[config.mk]
export PLATFORM = asap7
export DESIGN_NAME = btn_sw_input_capture
export DESIGN_NICKNAME = d
export VERILOG_FILES = /design/src/rtl/btn_sw_input_capture.sv
export SDC_FILE = /design/constraint.sdc
export NUM_CORES = 1
export LEC_CHECK = 0
export ABC_AREA = 1
export BUFFER_PORTS_ARGS = -buffer_cell BUFx2_ASAP7_75t_R
export CORE_UTILIZATION = 55
export CORNER = BC
export CTS_CLUSTER_SIZE = 28
export DETAILED_ROUTE_END_ITERATION = 12
export GPL_TIMING_DRIVEN = 0
export PLACE_DENSITY = 0.71
export SYNTH_ARGS = -nofsm -noshare
export SYNTH_HDL_FRONTEND = slang
export SYNTH_SLANG_ARGS = --single-unit
export TNS_END_PERCENT = 10
[constraint.sdc]
# times in ps, capacitances in fF
create_clock -name clk -period 290 [get_ports clk]
set_input_delay 58 -clock clk [delete_from_list [all_inputs] [get_ports clk]]
set_output_delay 58 -clock clk [all_outputs]
set_load 3 [all_outputs]
[src/rtl/btn_sw_input_capture.sv]
// ---------------------------------------------------------------------------
// btn_sw_input_capture
//
// User-facing front end of the ALU board. The 16 slide switches and 3 push
// buttons are brought into the clk domain through 2-flop synchronisers. Each
// button is debounced by its own small FSM, and every accepted press becomes
// a single-cycle registered pulse. The pulses drive the registered ALU
// controls:
//   btn_pulse[0] : capture OpX <= switches[7:0], OpY <= switches[15:8]
//   btn_pulse[1] : step {sel,Cin} through 00 -> 01 -> 10 -> 11 -> 00
//   btn_pulse[2] : toggle the seven-segment digit-group select
//
// Ports
//   clk        in   1   system clock, all state on the rising edge
//   rst        in   1   synchronous active-high reset
//   Sw         in   16  raw slide switches (asynchronous)
//   Btn        in   3   raw push buttons, active-high (asynchronous)
//   OpX        out  8   latched operand X
//   OpY        out  8   latched operand Y
//   Cin        out  1   carry/borrow-in to the ALU
//   sel        out  1   1 = subtractor result, 0 = adder result
//   ss_sel     out  1   seven-segment digit-group select
//   btn_pulse  out  3   one-cycle pulse per accepted press
//
// Parameters
//   DEBOUNCE_CYCLES  cycles a button level must stay constant (min 2)
//   CNT_W            debounce counter width, 2**CNT_W > DEBOUNCE_CYCLES
// ---------------------------------------------------------------------------
module btn_sw_input_capture #(
    parameter int DEBOUNCE_CYCLES = 1000000,
    parameter int CNT_W           = 20
) (
    input  logic        clk,
    input  logic        rst,
    input  logic [15:0] Sw,
    input  logic [2:0]  Btn,
    output logic [7:0]  OpX,
    output logic [7:0]  OpY,
    output logic        Cin,
    output logic        sel,
    output logic        ss_sel,
    output logic [2:0]  btn_pulse
);

    // Terminal count: the level has been stable for DEBOUNCE_CYCLES cycles
    // once the counter (started at 0 on entry) reads DEBOUNCE_CYCLES-1.
    localparam logic [CNT_W-1:0] CNT_LAST = CNT_W'(DEBOUNCE_CYCLES - 1);
    localparam logic [CNT_W-1:0] CNT_ZERO = {CNT_W{1'b0}};
    localparam logic [CNT_W-1:0] CNT_ONE  = CNT_W'(1);

    typedef enum logic [1:0] {
        ST_IDLE       = 2'd0,
        ST_PRESS_WAIT = 2'd1,
        ST_HELD       = 2'd2,
        ST_REL_WAIT   = 2'd3
    } db_state_t;

    // Synchroniser stages
    logic [15:0] sw_meta_r;
    logic [15:0] sw_sync_r;
    logic [2:0]  btn_meta_r;
    logic [2:0]  btn_sync_r;

    // Debounce state, one entry per button
    db_state_t        state_r   [3];
    db_state_t        state_nxt_s [3];
    logic [CNT_W-1:0] cnt_r     [3];
    logic [CNT_W-1:0] cnt_nxt_s [3];
    logic [2:0]       pulse_r;
    logic [2:0]       pulse_nxt_s;

    // ALU control registers
    logic [7:0] opx_r;
    logic [7:0] opy_r;
    logic [1:0] alu_mode_r;    // {sel, Cin}
    logic       ss_sel_r;

    // Two-flop synchronisers for the switches and the buttons
    always_ff @(posedge clk) begin
        if (rst) begin
            sw_meta_r  <= 16'h0000;
            sw_sync_r  <= 16'h0000;
            btn_meta_r <= 3'b000;
            btn_sync_r <= 3'b000;
        end else begin
            sw_meta_r  <= Sw;
            sw_sync_r  <= sw_meta_r;
            btn_meta_r <= Btn;
            btn_sync_r <= btn_meta_r;
        end
    end

    for (genvar gi = 0; gi < 3; gi++) begin : g_debounce

        // Debounce next-state logic; the pulse is raised on the edge that
        // moves PRESS_WAIT into HELD so it appears in the following cycle.
        always_comb begin
            state_nxt_s[gi] = state_r[gi];
            cnt_nxt_s[gi]   = cnt_r[gi];
            pulse_nxt_s[gi] = 1'b0;
            case (state_r[gi])
                ST_IDLE: begin
                    if (btn_sync_r[gi]) begin
                        cnt_nxt_s[gi]   = CNT_ZERO;
                        state_nxt_s[gi] = ST_PRESS_WAIT;
                    end else begin
                        state_nxt_s[gi] = ST_IDLE;
                    end
                end
                ST_PRESS_WAIT: begin
                    if (!btn_sync_r[gi]) begin
                        state_nxt_s[gi] = ST_IDLE;
                    end else if (cnt_r[gi] == CNT_LAST) begin
                        state_nxt_s[gi] = ST_HELD;
                        pulse_nxt_s[gi] = 1'b1;
                    end else begin
                        cnt_nxt_s[gi] = cnt_r[gi] + CNT_ONE;
                    end
                end
                ST_HELD: begin
                    if (!btn_sync_r[gi]) begin
                        cnt_nxt_s[gi]   = CNT_ZERO;
                        state_nxt_s[gi] = ST_REL_WAIT;
                    end else begin
                        state_nxt_s[gi] = ST_HELD;
                    end
                end
                ST_REL_WAIT: begin
                    if (btn_sync_r[gi]) begin
                        state_nxt_s[gi] = ST_HELD;
                    end else if (cnt_r[gi] == CNT_LAST) begin
                        state_nxt_s[gi] = ST_IDLE;
                    end else begin
                        cnt_nxt_s[gi] = cnt_r[gi] + CNT_ONE;
                    end
                end
                default: begin
                    // Unreachable encoding: recover to a safe idle state
                    state_nxt_s[gi] = ST_IDLE;
                    cnt_nxt_s[gi]   = CNT_ZERO;
                end
            endcase
        end

        // Debounce state, counter and pulse registers
        always_ff @(posedge clk) begin
            if (rst) begin
                state_r[gi] <= ST_IDLE;
                cnt_r[gi]   <= CNT_ZERO;
                pulse_r[gi] <= 1'b0;
            end else begin
                state_r[gi] <= state_nxt_s[gi];
                cnt_r[gi]   <= cnt_nxt_s[gi];
                pulse_r[gi] <= pulse_nxt_s[gi];
            end
        end
    end

    // ALU control registers; every pulse acts independently in its cycle
    always_ff @(posedge clk) begin
        if (rst) begin
            opx_r      <= 8'h00;
            opy_r      <= 8'h00;
            alu_mode_r <= 2'b00;
            ss_sel_r   <= 1'b0;
        end else begin
            if (pulse_r[0]) begin
                opx_r <= sw_sync_r[7:0];
                opy_r <= sw_sync_r[15:8];
            end
            if (pulse_r[1]) begin
                alu_mode_r <= alu_mode_r + 2'b01;
            end
            if (pulse_r[2]) begin
                ss_sel_r <= ~ss_sel_r;
            end
        end
    end

    assign OpX       = opx_r;
    assign OpY       = opy_r;
    assign sel       = alu_mode_r[1];
    assign Cin       = alu_mode_r[0];
    assign ss_sel    = ss_sel_r;
    assign btn_pulse = pulse_r;

endmodule
==> flow_summary.toml <==
[outcome]
status = "finished, final reports clean"

[cells_and_area]
drive_gt1_frac = 0.222
area_delta_synth_final_pct = 12.4
diodes = 0
fin_area_um2 = 114
num-nets-final = 887
multi_input_area_um2 = 57.1
num-fill-cells = 881
regArea_um2 = 36.7
fin_cells = 977

[logic_synthesis]
synth_top_area_share = 0.363
synth_flop_cell = "DFFHQNx1"
seq_area_frac_synth = 0.363
syn_area_per_cell_um2 = 0.126
synth_seq_cells = 126
synthArstFlopShare = 0
yosysTopAreaCell = "DFFHQNx1"
synth_nets = 827
syn-cell-area_um2 = 101
yosysMostFrequentCell = "DFFHQNx1"
yosysWarnings = 1
synth_commonest_cells = "DFFHQNx1, NOR2x1, NAND2x1"
synthTopCellsByArea = "DFFHQNx1, AOI21x1, NOR2x1"
synth_cells = 806
yosysUniqueCellTypes = 28

[setup_path]
crit_type = "reg -> out"
critPathMaxFanout = 10
crit_chain = "BUFx2 -> INVx1 -> BUFx2 -> BUFx2"
crit_family = "buffers and inverters"
startpoint_type = "register"
crit_path_start = "btn_pulse[0]$_SDFF_PP0_"
required_ps = 232
reg2reg_slack_ps = 60
crit_arrival_ps = 201
cp_slowest_cell = "DFFHQNx1"
slowest_delay_ps = 36
r2r.worst_path.cells = 9
cp-end-kind = "output pin"
critPathMostFrequentCell = "BUFx2"
reg2reg_from = "cnt_r[1][1]$_SDFFE_PP0P_"
path_buf_inv = 4
cp.depth = 4

[clocking]
post-cts-setup-buffer-count = 0
clkTransAtPathRegs_ps = 14
hold_buffers = 0
cts_tree = "done"
cts_root_buf = "BUFx4"
insertion_delay_ps = 64
htreeDepth = 4
cts_resized = 0
cts_buffer_depth = 2
cts-buffers-inserted = 17
cts.sinks = 126

[placement]
placed_area_um2 = 107
gp_congestion = 0.558
dp_slack_ps = 62.9
dp_hpwl_mm = 1.27
io_buffers = 41
placed_cells = 945

[die]
dieArea_um2 = 242
fp.coreArea_um2 = 179
initial_utilization = 0.567
die_w_um = 15.6
die_h_um = 15.6
io_pins = 43
num_rows = 49

[route]
via_per_inst = 6.49
antenna_left = 0
drtIter0Drc = 64
vias = 6340
first_pass_iters = 3
drc = 0
totalWireLength_mm = 1.71
drt-wirelength-per-cell_um = 1.75

[flow_run]
cap_violations = 0

[timing]
max_freq_mhz = 3860
fin_skew_ps = 6.24
maxSlewViolCount = 0
hold_violations = 0
worstMarginPinSlew_ps = 78.2
period_share = 0.894
holdWs_ps = 4.57
slew_headroom = 0.756
tns_ps = 0
finalCriticalPeriod_ps = 259
grt_setup_unrepaired = "false"
layout_setup_ws_ps = 30.6
setup_viol_count_final = 0

[min_path]
hold_class = "in -> reg"
holdPathStages = 2
hold_start = "Sw[11]"

[global_routing]
grt_pass1_wl_mm = 2.87
gr-usage-all-layers = 0.0906
grt_pass1_vias = 6123
grt_overflow = 0
grt_max_degree = 17

[pwr]
peakVddDrop_v = 0.00623
p_leak_nw = 68.8
power_density_mw_per_mm2 = 13000
[power by group]
part	leakage, nW	switching [W]	internal, W
sequential	20.6	0.00000441	0.000663
clock	4.90	0.000369	0.000381
combinational	43.2	0.0000416	0.0000247
[through the flow]
step	total power (W)	util
2_1_floorplan	0.000741	-
3_3_place_gp	0.000754	0.600
3_5_place_dp	0.000755	0.600
4_1_cts	0.00149	0.637
5_1_grt	0.00152	0.637
6_report	0.00148	0.637
[registers in the layout, summed over array words and instances (netlist names)]
signal / count
cnt_r: 60
btn_pulse: 3
ss_sel: 1
sw_sync_r: 16
state_r: 6
btn_meta_r: 3
OpX: 8
alu_mode_r: 2
OpY: 8
sw_meta_r: 16
btn_sync_r: 3
[final cells by class]
type	instances	share of cell area
Clock inverter	15	0.0292
Inverter	101	0.0392
Tap cell	98	0.0251
Sequential cell	126	0.323
Clock buffer	17	0.0296
Timing Repair Buffer	41	0.0263
Buffer	34	0.0265
Multi-Input combinational cell	545	0.501
[cells in the final DEF, fill, tap and decap left out, types with 38 or more instances in the layout]
cell / n
DFFHQNx1: 126
NOR2x1: 109
NAND2x1: 108
INVx1: 98
AOI21x1: 83
BUFx2: 62
NAND3x1: 47
AO21x1: 39
OAI21x1: 38
AND2x2: 38
[metal layers]
| metal | part of all wire | routed length, µm | up-vias | GRT usage |
|---|---|---|---|---|
| M1 | - | - | 2673 | - |
| M2 | 0.41 | 703 | 3421 | 0.198 |
| M3 | 0.52 | 884 | 210 | 0.192 |
| M4 | 0.051 | 88 | 36 | 0.0259 |
| M5 | 0.021 | 36 | 0 | 0.0220 |
| M6 | 0 | 0 | 0 | 0 |
| M7 | 0 | 0 | - | 0 |
[final timing paths]
path                                             endpoint
worst min-delay path             sw_meta_r[11]$_SDFF_PP0_
worst max register to register  cnt_r[1][19]$_SDFFE_PP0P_
worst min register to register    sw_sync_r[4]$_SDFF_PP0_
worst max-delay path                         btn_pulse[0]
[logic make-up (layout without fill, tap and decap cells)]
kind of cell | after synthesis | count (layout) | share of synthesized area
flip-flops | 126 | 126 | 0.363
AND/OR/NAND/NOR | 365 | 365 | 0.361
AO/OA/AOI/OAI | 163 | 163 | 0.176
buffers and inverters | 135 | 208 | 0.0738
XOR/XNOR | 17 | 17 | 0.0269
Note: power is estimated with default switching activity, not from simulation.
